<file path="src/rtl/pcr_valve_sequencer.sv">
// pcr_valve_sequencer
// Drives the two air-control lines of the PCR mixing chip through a fixed
// per-run sequence (load, dead-time, bypass, settle), repeated n_runs times.
// An air line at 1 is pressurised, which closes its valve.
// Optional feature: define PCR_SEQ_ABORT_EN to add the abort input and the
// sticky aborted output.

module pcr_valve_sequencer #(
  parameter int TIMER_W       = 16,
  parameter int RUNS_W        = 8,
  parameter int LOAD_CYCLES   = 1000,
  parameter int DEAD_CYCLES   = 4,
  parameter int BYPASS_CYCLES = 1000,
  parameter int SETTLE_CYCLES = 200
) (
  input  logic              clk,
  input  logic              rst,
  input  logic              start,
  input  logic [RUNS_W-1:0] n_runs,
`ifdef PCR_SEQ_ABORT_EN
  input  logic              abort,
  output logic              aborted,
`endif
  output logic              air_ctrl0,
  output logic              air_ctrl1,
  output logic              busy,
  output logic              done,
  output logic [RUNS_W-1:0] run_idx
);

  // Timer reload values: each phase counts down from its length minus one.
  localparam logic [TIMER_W-1:0] LOAD_T   = TIMER_W'(LOAD_CYCLES - 1);
  localparam logic [TIMER_W-1:0] DEAD_T   = TIMER_W'(DEAD_CYCLES - 1);
  localparam logic [TIMER_W-1:0] BYPASS_T = TIMER_W'(BYPASS_CYCLES - 1);
  localparam logic [TIMER_W-1:0] SETTLE_T = TIMER_W'(SETTLE_CYCLES - 1);

  typedef enum logic [2:0] {
    IDLE,
    LOAD,
    DEAD,
    BYPASS,
    SETTLE,
    DONE
  } state_t;

  state_t              state, state_n;
  logic [TIMER_W-1:0]  timer, timer_n;
  logic [RUNS_W-1:0]   runs_lat, runs_lat_n;
  logic [RUNS_W-1:0]   run_idx_n;
  logic [RUNS_W:0]     next_idx;
  logic                air_ctrl0_n, air_ctrl1_n, busy_n, done_n;
`ifdef PCR_SEQ_ABORT_EN
  logic                aborted_n;
`endif

  // Next-state, timer, run bookkeeping and the registered output values.
  // Valve outputs are decoded from the next state, so each valve can only be
  // open in its own phase and the two can never be open together.
  // A zero-run request enters DONE with done still low; DONE then raises
  // done on its second cycle, so the pulse lands one cycle after the start.
  always_comb begin
    state_n    = state;
    timer_n    = timer;
    runs_lat_n = runs_lat;
    run_idx_n  = run_idx;
    next_idx   = {1'b0, run_idx} + {{RUNS_W{1'b0}}, 1'b1};
`ifdef PCR_SEQ_ABORT_EN
    aborted_n  = aborted;
`endif

    case (state)
      IDLE: begin
        if (start) begin
          run_idx_n = '0;
`ifdef PCR_SEQ_ABORT_EN
          aborted_n = 1'b0;
`endif
          if (n_runs != '0) begin
            runs_lat_n = n_runs;
            state_n    = LOAD;
            timer_n    = LOAD_T;
          end else begin
            state_n    = DONE;
            timer_n    = '0;
          end
        end
      end
      LOAD: begin
        if (timer == '0) begin
          state_n = DEAD;
          timer_n = DEAD_T;
        end else begin
          timer_n = timer - 1'b1;
        end
      end
      DEAD: begin
        if (timer == '0) begin
          state_n = BYPASS;
          timer_n = BYPASS_T;
        end else begin
          timer_n = timer - 1'b1;
        end
      end
      BYPASS: begin
        if (timer == '0) begin
          state_n = SETTLE;
          timer_n = SETTLE_T;
        end else begin
          timer_n = timer - 1'b1;
        end
      end
      SETTLE: begin
        if (timer == '0) begin
          if (next_idx == {1'b0, runs_lat}) begin
            state_n = DONE;
            timer_n = '0;
          end else begin
            run_idx_n = next_idx[RUNS_W-1:0];
            state_n   = LOAD;
            timer_n   = LOAD_T;
          end
        end else begin
          timer_n = timer - 1'b1;
        end
      end
      DONE: begin
        if (done) begin
          state_n = IDLE;
        end
      end
      default: begin
        state_n = IDLE;
        timer_n = '0;
      end
    endcase

`ifdef PCR_SEQ_ABORT_EN
    if (abort && (state == LOAD || state == DEAD ||
                  state == BYPASS || state == SETTLE)) begin
      state_n   = DONE;
      timer_n   = '0;
      aborted_n = 1'b1;
    end
`endif

    air_ctrl0_n = (state_n != LOAD);
    air_ctrl1_n = (state_n != BYPASS);
    busy_n      = (state_n != IDLE);
    done_n      = (state_n == DONE) && (state != IDLE);
  end

  // State and output registers with synchronous reset to the safe idle state.
  always_ff @(posedge clk) begin
    if (rst) begin
      state     <= IDLE;
      timer     <= '0;
      runs_lat  <= '0;
      run_idx   <= '0;
      air_ctrl0 <= 1'b1;
      air_ctrl1 <= 1'b1;
      busy      <= 1'b0;
      done      <= 1'b0;
`ifdef PCR_SEQ_ABORT_EN
      aborted   <= 1'b0;
`endif
    end else begin
      state     <= state_n;
      timer     <= timer_n;
      runs_lat  <= runs_lat_n;
      run_idx   <= run_idx_n;
      air_ctrl0 <= air_ctrl0_n;
      air_ctrl1 <= air_ctrl1_n;
      busy      <= busy_n;
      done      <= done_n;
`ifdef PCR_SEQ_ABORT_EN
      aborted   <= aborted_n;
`endif
    end
  end

endmodule

</file>
<file path="config.mk">
export PLATFORM = asap7
export DESIGN_NAME = pcr_valve_sequencer
export DESIGN_NICKNAME = d
export VERILOG_FILES = /design/src/rtl/pcr_valve_sequencer.sv
export SDC_FILE = /design/constraint.sdc
export NUM_CORES = 1
export LEC_CHECK = 0
export BUFFER_PORTS_ARGS = -buffer_cell BUFx2_ASAP7_75t_R
export CORE_ASPECT_RATIO = 1.5
export CORE_UTILIZATION = 54
export CORNER = BC
export CTS_CLUSTER_SIZE = 8
export DETAILED_ROUTE_END_ITERATION = 7
export GPL_TIMING_DRIVEN = 0
export MAX_ROUTING_LAYER = M5
export PLACE_DENSITY = 0.76
export SYNTH_ARGS = -nofsm -noshare
export SYNTH_HDL_FRONTEND = slang
export SYNTH_SLANG_ARGS = --single-unit
export TNS_END_PERCENT = 5
</file>
<file path="constraint.sdc">
# times in ps, capacitances in fF
create_clock -name clk -period 230 [get_ports clk]
set_input_delay 11.5 -clock clk [delete_from_list [all_inputs] [get_ports clk]]
set_output_delay 11.5 -clock clk [all_outputs]
set_load 2 [all_outputs]
</file>
# After elaboration in Yosys (flattened, before gate mapping)
# Index checks and enable logic that the tools add are counted.
# op_classes
n_reduce_logical,10
n_eq_ne,12
magnitude_cmp,0
addsub,2
n_bitwise,1
mux,21
n_mul,0
div,0
shifts,0
# ops
cell,n
one-hot mux 16 bit (6 select lines),1
2-to-1 mux 16 bit,5
2-to-1 mux 3 bit,8
2-to-1 mux 8 bit,3
2-to-1 mux 10 bit,2
one-hot mux 3 bit (6 select lines),1
logical NOT 16 bit,1
one-hot mux 8 bit (2 select lines),1
subtractor 16 x 1 -> 16 bit (second input constant),1
adder 8 x 1 -> 9 bit (second input constant),1
equality test 3 bit (second input constant),3
equality test 9 x 8 -> 1 bit,1
nonzero test 8 bit,1
equality test 3 x 2 -> 1 bit (second input constant),2
!= test 2 bit (second input constant),3
nonzero test 3 bit,2
AND reduction 4 bit,1
equality test 3 x 1 -> 1 bit (second input constant),1
logical NOT 3 bit,1
!= test 3 x 1 -> 1 bit (second input constant),1
!= test 3 x 2 -> 1 bit (second input constant),1
AND reduction 3 bit,1
AND reduction 2 bit,1
nonzero test 2 bit,1
2 further kinds,2
# word_totals
latchBits,0
mem_bits_ro,0
in_bits,11
mem_bits_rw,0
ff_bits,39
memories,0

# Longest topological paths before layout
# Gate-level depths: netlist of the first run.
# depth
depth_word,7
mapped_depth,8
ltp_nobuf,7

# Least setup slack after synthesis of the first run
# Ideal clock, no wire load.
# synth_timing
kind,reg-to-reg
start,register run_idx[1]
end,register run_idx[4]
slack_ps,-13.2
synth_period_minus_slack_ps,243.2
arrival_time_ps,227.9
setup_time_ps,15.3
path_stages_with_launch,9
path_cell_list,DFFHQNx1 OR5x1 BUFx3 NOR2x1 OA31x2 AOI21x1 AO21x1 OR5x1 NAND2x1
# synth_via
elab_chain_cells,4
elab_cells_between_ends,7
cone_classes,1 x add/sub; 2 x eq/ne; 3 x mux; 1 x reduce/logical
# synth_rtl
item,line,text
start: declaration,28,output logic [RUNS_W-1:0] run_idx
start signal: assignment,170,run_idx <= run_idx_n;
adder 8 x 1 -> 9 bit *,66,"next_idx = {1'b0, run_idx} + {{RUNS_W{1'b0}}, 1'b1};"
equality test 9 x 8 -> 1 bit or 2-to-1 mux 8 bit (tied branches),114,"if (next_idx == {1'b0, runs_lat}) begin"
!= test 2 bit (no source line) or 2-to-1 mux 8 bit (tied branches),n/a,
AND reduction 4 bit (no source line) or one-hot mux 8 bit (2 select lines) (tied branches),n/a,
# Every way passes the cells marked *; elsewhere a longest branch is shown, timed or not. The select of a mux whose other input is x is not followed.
# A chain may end at the register's enable or synchronous reset.

# Final worst setup path of the first run
# layout_timing
start,register run_idx[1]
end,register run_idx[7]
# The elaborated chain is that of the path after synthesis.

==> results of run 1 <==
-- what timing repair did --
| item | CTS | global route |
|---|---|---|
| resized for setup | 6 | 2 |
| cloned | 0 | 0 |
| endpoints found under the setup margin | 19 | 19 |
| pin swaps | 18 | 3 |
| hold endpoints to repair | 11 | 2 |
| setup buffers | 12 | 0 |
| hold buffers | 10 | 2 |
-- per-stage QoR --
| stage | setup WS (ps) | cell area, um^2 | hold WS, ps | std cells | TNS (ps) |
|---|---|---|---|---|---|
| floorplan | -6.23 | 34.3 | 22.6 | 264 | -63.8 |
| global placement | -22.0 | 37.8 | 28.5 | 355 | -284 |
| detailed placement | -23.6 | 37.8 | 29.3 | 355 | -301 |
| CTS | -10.6 | 40.6 | 0.870 | 385 | -92.9 |
| global route | -16.1 | 40.8 | 0.00759 | 387 | -203 |
| finish | -11.9 | 40.8 | 1.61 | 387 | -117 |
-- tightest hold or removal path: stages --
cell and delay [ps]:
BUFx2 11, BUFx2 13, OA211x2 21
-- final cells by class --
class,instances,area share (%)
Buffer,12,2.32
Clock buffer,8,1.93
Inverter,27,2.89
Multi-Input combinational cell,186,51.4
Sequential cell,39,28.0
Tap cell,70,5.00
Timing Repair Buffer,45,8.47
-- cells in the final DEF (no fill, tap or decap) --
cell       n
BUFx2     50
DFFHQNx1  36
INVx1     27
AO21x1    20
AND2x2    17
AND3x1    15
XNOR2x2   13
AOI21x1   12
BUFx3     12
NAND2x1   11
AND4x1    11
OR3x1     10
OA211x2   10
NOR2x1     7
XOR2x2     6
OA21x2     6
AO32x1     6
AOI221x1   6
OR5x1      5
OR2x2      4
OR4x1      3
NAND3x1    3
AND4x2     3
AOI211x1   3
DFFHQNx2   3
OA31x2     2
AO21x2     2
AND5x1     2
NAND2x2    2
OAI21x1    2
BUFx6f     1
NOR2x2     1
OA33x2     1
AO32x2     1
AND2x4     1
AO221x1    1
BUFx4f     1
BUFx12     1
-- metal layers --
metal / GRT usage [%] / vias to the layer above
M1: - / 1057
M2: 16.9 / 1396
M3: 21.6 / 88
M4: 1.72 / 19
M5: 2.53 / 0
M6: - / 0
M7: - / -
-- synthesized netlist by cell type --
master / n / area [um^2]
XOR2x2: 6 / 0.962
BUFx3: 1 / 0.0875
DFFHQNx1: 39 / 11.4
OA31x2: 2 / 0.437
AND2x4: 1 / 0.146
NAND3x1: 3 / 0.481
AO21x2: 1 / 0.102
NOR2x1: 8 / 0.700
OA21x2: 6 / 0.612
OA33x2: 1 / 0.146
AND5x1: 2 / 0.233
AOI221x1: 6 / 1.22
AO221x1: 1 / 0.146
OA211x2: 10 / 1.17
AND2x2: 17 / 1.49
AND4x2: 1 / 0.117
OR4x1: 3 / 0.306
INVx1: 27 / 1.18
OR5x1: 5 / 0.583
AO32x1: 7 / 0.816
AOI21x1: 12 / 1.40
OAI21x1: 2 / 0.233
XNOR2x2: 13 / 2.08
AO21x1: 21 / 1.84
NAND2x1: 13 / 1.14
OR3x1: 10 / 0.875
BUFx2: 11 / 0.802
AND3x1: 15 / 1.31
OR2x2: 4 / 0.350
AND4x1: 13 / 1.33
AOI211x1: 3 / 0.525
-- state kept, by name, indices dropped and copies added, names as in the netlist --
| register | flops |
|---|---|
| air_ctrl0 | 1 |
| air_ctrl1 | 1 |
| busy | 1 |
| done | 1 |
| run_idx | 8 |
| runs_lat | 8 |
| state | 3 |
| timer | 16 |
-- where the power goes --
part / leakage, uW / internal, uW / switching, uW
registers: 0.00639 / 279 / 18.5
logic: 0.0194 / 99.5 / 91.1
clock network: 0.000576 / 74.7 / 86.9
total: 0.0263 / 453 / 197
-- cell families after synthesis --
logic type	count (synthesis)	synth area share (%)
AND/OR/NAND/NOR	95	26.5
buffers and inverters	39	6.06
flip-flops	39	33.3
XOR/XNOR	19	8.91
AO/OA/AOI/OAI	72	25.3
-- worst max path at each step --
stage	startpoint	to	slack [ps]	cells after the start
floorplan	run_idx[0]	timer[7]	-6	8
global placement	run_idx[0]	timer[2]	-22	8
detailed placement	run_idx[0]	timer[2]	-24	8
CTS	run_idx[0]	run_idx[7]	-11	8
global route	run_idx[0]	run_idx[7]	-16	8
finish	run_idx[1]	run_idx[7]	-12	8
==> summary.md, run 1 <==
| Metric | Value |
|---|---|
| Status | finished with violations |
| Vias in the first global route | 2537 |
| Family with the most delay on the worst path | compound AO/OA/AOI/OAI gates |
| Slew headroom | between 80 and 90% |
| Total Routing Usage GR | 11.7% |
| #FFs+latches synth | 39 |
| Port bufs | 21 |
| P&R area growth vs syn | 19.4% |
| CTS tree | done |
| Gpl congestion | 0.584 |
| Total power | 649 uW |
| CP peak stage delay | just over 50 ps |
| Critical path type | reg2reg |
| FF-to-FF path depth | 8 |
| FF-to-FF setup slack | -12 ps |
| Post-route minimum period | 242 ps |
| Reg area | between 10 and 15 um^2 |
| Starting DRT DRC Count | 68 |
| Final core utilization | 67.2% |
| Core Area | 60.7 um^2 |
| Failing checks | setup timing |
| Cell repeated most along the worst path | OR5x1 |
| Hold endpoint | runs_lat[2] |
| IO Pins | 23 |
| Syn Std Cell Area | 34.2 um^2 |
| Crit Reg-Reg Endpoint | run_idx[7] |
| Power per cell area | 15900 nW/um^2 |
| Die footprint | 99.8 um^2 |
| Worst path cell trace | OR5x1 -> BUFx6f -> OR5x1 -> OA31x2 -> AOI21x1 -> AO21x2 -> AO21x1 -> AO32x1 |
| Share of cells above drive strength 1 | between 40 and 50% |
| Reg-to-Reg Start | run_idx[1] |
| Worst path required time | 262 ps |
| Slowest cell on the critical path | DFFHQNx2 |
| Mapped Cells | ~260 |
| Die Height | 11.7 um |
| DRT antenna net count | 0 |
| Final hold vios | 0 |
| Max cap viols | 0 |
| Max FO, Critical Path | 7 |
| Vias per cell | 6.61 |
| Leak pwr | 0.0263 uW |
| DR WL M4 | between 30 and 40 um |
| Max Freq | 4130 MHz |
| Max VDD drop | 0.00371 V |
| M3 Routed Length | 405 um |
| Root Driver | BUFx2 |
| Drt drc | 0 |
| Largest net degree at the start of global routing | 13 |
| H-tree depth | 2 |
| Max-slew violation count | 0 |
| Clock Tree Buf Depth | 2 |
| Area occupied by multi-input gates | between 20 and 25 um^2 |
| Syn_nets | 275 |
| Clk slew on worst S/H paths | 29 ps |
| Final period utilization | 105% |
| FILL cells | 336 |
| YS warnings | 1 |
| Worst path arrival time | around 270 ps |
| DR WL/cell | 1.77 um |
| RSZ-0062 raised after global routing | true |
| Worst slew pin tran | around 55 ps |
| Detailed-route via count | 2560 |
| Min-delay src | n_runs[2] |
| Synth cell types | 31 |
| Register area share after synthesis | between 30% and 40% |
| WL final | 686 um |
| Worst clock skew | 4.66 ps |
| Initial core utilization | between 50% and 60% |
| Worst setup SP type | flop |
| Crit end category | flop |
| Num Clock Sinks | 39 |
| Diode count | 0 |
| Wire length on M2 | 229 um |
| Hold WC Path Type | in2reg |
| Congestion Overflow GR | 0 |
| Inserted Clock Buffers | 5 |
| Final worst slack | -11.9 ps |
| Post-layout nets | 327 |
| Pre-antenna DRT Iters | 4 |
| Syn Area/Cell | 0.130 um^2 |
| Detailed placement HPWL | just over 500 um |
| Top Layer Used | M5 |
| Die Width | 8.50 um |
| Worst-skew pair later-pin latency | between 40 and 50 ps |
| Setup violators final | 14 |
| Worst Path Buf+Inv | 1 |
| First-pass GRT wire length | around 1.1 mm |
| Row cnt | 35 |
| Hold path cells | 3 |
(Power assumes the default switching activity.)
==> run 2, diff against run 1 <==
--- a/config.mk
+++ b/config.mk
@@ -5,15 +5,17 @@
 export SDC_FILE = /design/constraint.sdc
 export NUM_CORES = 1
 export LEC_CHECK = 0
+export ABC_AREA = 1
 export BUFFER_PORTS_ARGS = -buffer_cell BUFx2_ASAP7_75t_R
 export CORE_ASPECT_RATIO = 1.5
-export CORE_UTILIZATION = 54
+export CORE_UTILIZATION = 55
 export CORNER = BC
 export CTS_CLUSTER_SIZE = 8
 export DETAILED_ROUTE_END_ITERATION = 7
 export GPL_TIMING_DRIVEN = 0
 export MAX_ROUTING_LAYER = M5
-export PLACE_DENSITY = 0.76
+export PLACE_DENSITY = 0.77
+export SLEW_MARGIN = 20
 export SYNTH_ARGS = -nofsm -noshare
 export SYNTH_HDL_FRONTEND = slang
 export SYNTH_SLANG_ARGS = --single-unit
==> run 2 against run 1 <==
  * The run still ends with setup timing unresolved
  * First-iteration DRC count down 49%
  * Combinational power up 60%
  * Global-route usage down 0.56 points
  * Cell area up 13%
  * Setup slack worse by 1.5 ps
  * Via count up 7.0%
  * Critical path type unchanged
  * Largest cell class unchanged
==> summary.md, run 2 <==
| Metric | Value |
|---|---|
| Max Freq | 4110 MHz (-0.60%) |
| Pre-antenna DRT Iters | 4 (unchanged) |
| Worst clock skew | 3.84 ps (-0.818 ps) |
| Final period utilization | 106% (+0.64 points) |
| Total power | 774 uW (+19%) |
| Worst slack at placement | -36.9 ps (-13.3 ps) |
| H-tree depth | 2 (unchanged) |
| Port bufs | 22 (+4.8%) |
| Cell with the most instances after synthesis | INVx1 |
| Hold WC Path Type | in2reg |
| Row cnt | 38 (+8.6%) |
| Yosys top cell by area | DFFHQNx1 |
| RSZ-0062 raised after global routing | true |
| Worst Path Buf+Inv | 5 (+4) |
| IO Pins | 23 (unchanged) |
| Worst path required time | 263 ps (about the same) |
| Total Routing Usage GR | 11.2% (-0.56 points) |
| Die footprint | 110 um^2 (+11%) |
| Diode count | 0 (unchanged) |
| Synth cell types | 27 (-13%) |
| Top flop regs | timer x16, run_idx x8, runs_lat x8 |
| Congestion Overflow GR | 0 (unchanged) |
| Worst slew pin tran | 43.7 ps (-10.9 ps) |
| Max cap viols | 0 (unchanged) |
| Vias in the first global route | 2717 (+7.1%) |
| Clk slew on worst S/H paths | 28 ps (about the same) |
| Initial core utilization | 56.2% (-0.13 points) |
| Detailed-route via count | 2739 (+7.0%) |
| Family with the most delay on the worst path | buffers and inverters |
| Largest net degree at the start of global routing | 13 (unchanged) |
| Final hold vios | 0 (unchanged) |
| CTS tree | done |
| Vias per cell | 5.98 (-9.6%) |
| CP peak stage delay | 41 ps (-9 ps) |
| Post-synth top cells | INVx1, DFFHQNx1, NAND2x1, AOI21x1, NOR2x1 |
| Max-slew violation count | 0 (unchanged) |
| Final worst slack | -13.3 ps (-1.47 ps) |
| Root Driver | BUFx2 |
| Max FO, Critical Path | 7 (unchanged) |
| Drt drc | 0 (unchanged) |
| DR WL/cell | 1.52 um (-14%) |
| Status | finished with violations |
| Leak pwr | 0.0295 uW (+12%) |
| Post-layout nets | 392 (+20%) |
| Worst path arrival time | 276 ps (+2 ps) |
| Syn Std Cell Area | 39.5 um^2 (+16%) |
| Post-synth ARST share | 0% (unchanged) |
| Worst path cell trace | BUFx6f -> BUFx3 -> OAI21x1 -> INVx1 -> OAI21x1 -> NAND2x1 -> INVx1 -> NOR3x1 -> NAND3x1 -> OAI21x1 -> OAI21x1 -> BUFx6f -> OAI21x1 -> NOR2x2 |
| YS warnings | 1 (unchanged) |
| Syn_nets | 345 (+25%) |
| Power per cell area | 16800 nW/um^2 (+5.4%) |
| Crit end category | flop |
| Most frequent cells in the layout | INVx1, DFFHQNx1, BUFx2 |
| Commonest non-fill, non-tap cell in the layout | INVx1 |
| Max reg flops | 16 (unchanged) |
| #FFs+latches synth | 39 (unchanged) |
| Slew headroom | 86.3% (+3.4 points) |
| Worst setup SP type | flop |
| Gpl congestion | 0.563 (-3.6%) |
| Primary FF master, synth | DFFHQNx1 |
| Die Height | 12.4 um (+5.4%) |
| Slowest cell on the critical path | DFFHQNx1 |
| P&R area growth vs syn | 16.8% |
| Setup violators final | 13 (-1) |
| WL final | 697 um (+1.6%) |
| Share of cells above drive strength 1 | 34.8% (-8.4 points) |
| Cell repeated most along the worst path | OAI21x1 |
| Num Clock Sinks | 39 (unchanged) |
| Detailed placement HPWL | 539 um (+5.7%) |
| Post-placement cell area | 43.3 um^2 (+15%) |
| Die Width | 8.92 um (+5.0%) |
| First-pass GRT wire length | 1.19 mm (+4.6%) |
| Top cells by area, synth | DFFHQNx1, NAND2x1, AOI21x1 |
| Max VDD drop | 0.00401 V (+8.0%) |
| Biggest register | timer |
| Clock Tree Buf Depth | 2 (unchanged) |
| Post-route minimum period | 243 ps (+1.47 ps) |
| Synth top area share | 28.8% (-4.5 points) |
| Register area share after synthesis | 28.8% (-4.5 points) |
| Starting DRT DRC Count | 35 (-49%) |
| Inserted Clock Buffers | 5 (unchanged) |
| Critical path type | reg2reg |
| DRT antenna net count | 0 (unchanged) |
| Core Area | 70.4 um^2 (+16%) |
| Syn Area/Cell | 0.118 um^2 (-8.6%) |
| Worst-skew pair later-pin latency | 41 ps (about the same) |
| Mapped Cells | 334 (+27%) |
| Fin area | 46.2 um^2 (+13%) |
| Failing checks | setup timing |
==> run 2: cell types whose count changed in the layout (fill, tap and decap cells not counted), sizes merged, moves of 7 or more <==
| cell | delta |
|---|---|
| NOR2 | +28 |
| INV | +35 |
| XNOR2 | -10 |
| AO32 | -7 |
| AND4 | -11 |
| OAI21 | +21 |
| OR3 | -10 |
| XOR2 | +7 |
| NAND2 | +22 |
| AOI21 | +12 |
==> run 2: final timing paths <==
check	endpoint	cells past startpoint	slack, ps	startpoint
hold reg to reg	timer[2]	2	47	timer[2]
setup reg to reg	run_idx[5]	14	-13	run_idx[0]
hold / removal	runs_lat[3]	4	3	n_runs[3]
setup / recovery	run_idx[5]	14	-13	run_idx[0]
==> run 2: cells by family (layout without fill, tap and decap cells) <==
group / Yosys count / in the layout / share of synthesized area [%]
AO/OA/AOI/OAI: 82 / 82 / 22.5
XOR/XNOR: 16 / 16 / 6.53
buffers and inverters: 74 / 122 / 10.1
flip-flops: 39 / 39 / 28.8
AND/OR/NAND/NOR: 123 / 123 / 32.1
==> run 2: layout make-up <==
class,count,area (um^2)
Multi-Input combinational cell,221,24.5
Fill cell,361,24.2
Sequential cell,39,11.4
Timing Repair Buffer,40,3.24
Inverter,61,2.76
Tap cell,76,2.22
Buffer,13,1.27
Clock buffer,7,0.714
Clock inverter,1,0.0729
==> run 2: metal layers <==
metal  part of all wire (%)  track usage, %  wire length [um]
M3                       60            20.7               415
M2                       33            15.4               227
M6                        0               -                 0
M5                      2.4            2.58                17
M7                        0               -                 0
M4                      5.2            2.27                36
==> run 2: worst reg2reg max path, stage by stage, from the launching register on <==
cell      delay, ps
DFFHQNx1         41
BUFx6f           16
BUFx3            18
OAI21x1          19
INVx1            10
OAI21x1          11
NAND2x1          11
INVx1            10
NOR3x1           14
NAND3x1          12
OAI21x1          12
OAI21x1          20
BUFx6f           20
OAI21x1          13
NOR2x2            8
==> run 2: where the power goes <==
| part | internal (uW) | switching (uW) |
|---|---|---|
| combinational | 138 | 168 |
| clock | 71.7 | 90.1 |
| sequential | 289 | 17.7 |
| total | 498 | 276 |
==> run 2: stage by stage <==
stage               util, %  instances  TNS [ps]  hold slack [ps]
global route           65.6        458      -294            0.262
detailed placement     61.6        432      -680             39.0
floorplan                 -        334      -204             24.3
finish                 65.6        458      -106             2.91
CTS                    65.1        457      -161             1.61
global placement       61.6        432      -619             39.4
==> run 2: timing repair <==
| action | 4_1_cts | 5_1_grt |
|---|---|---|
| resized for setup | 7 | 5 |
| hold buffers | 1 | 1 |
| endpoints found under the setup margin | 28 | 30 |
| hold endpoints to repair | 2 | 1 |
| cloned | 1 | 0 |
| setup buffers | 15 | 0 |
| pin swaps | 12 | 12 |
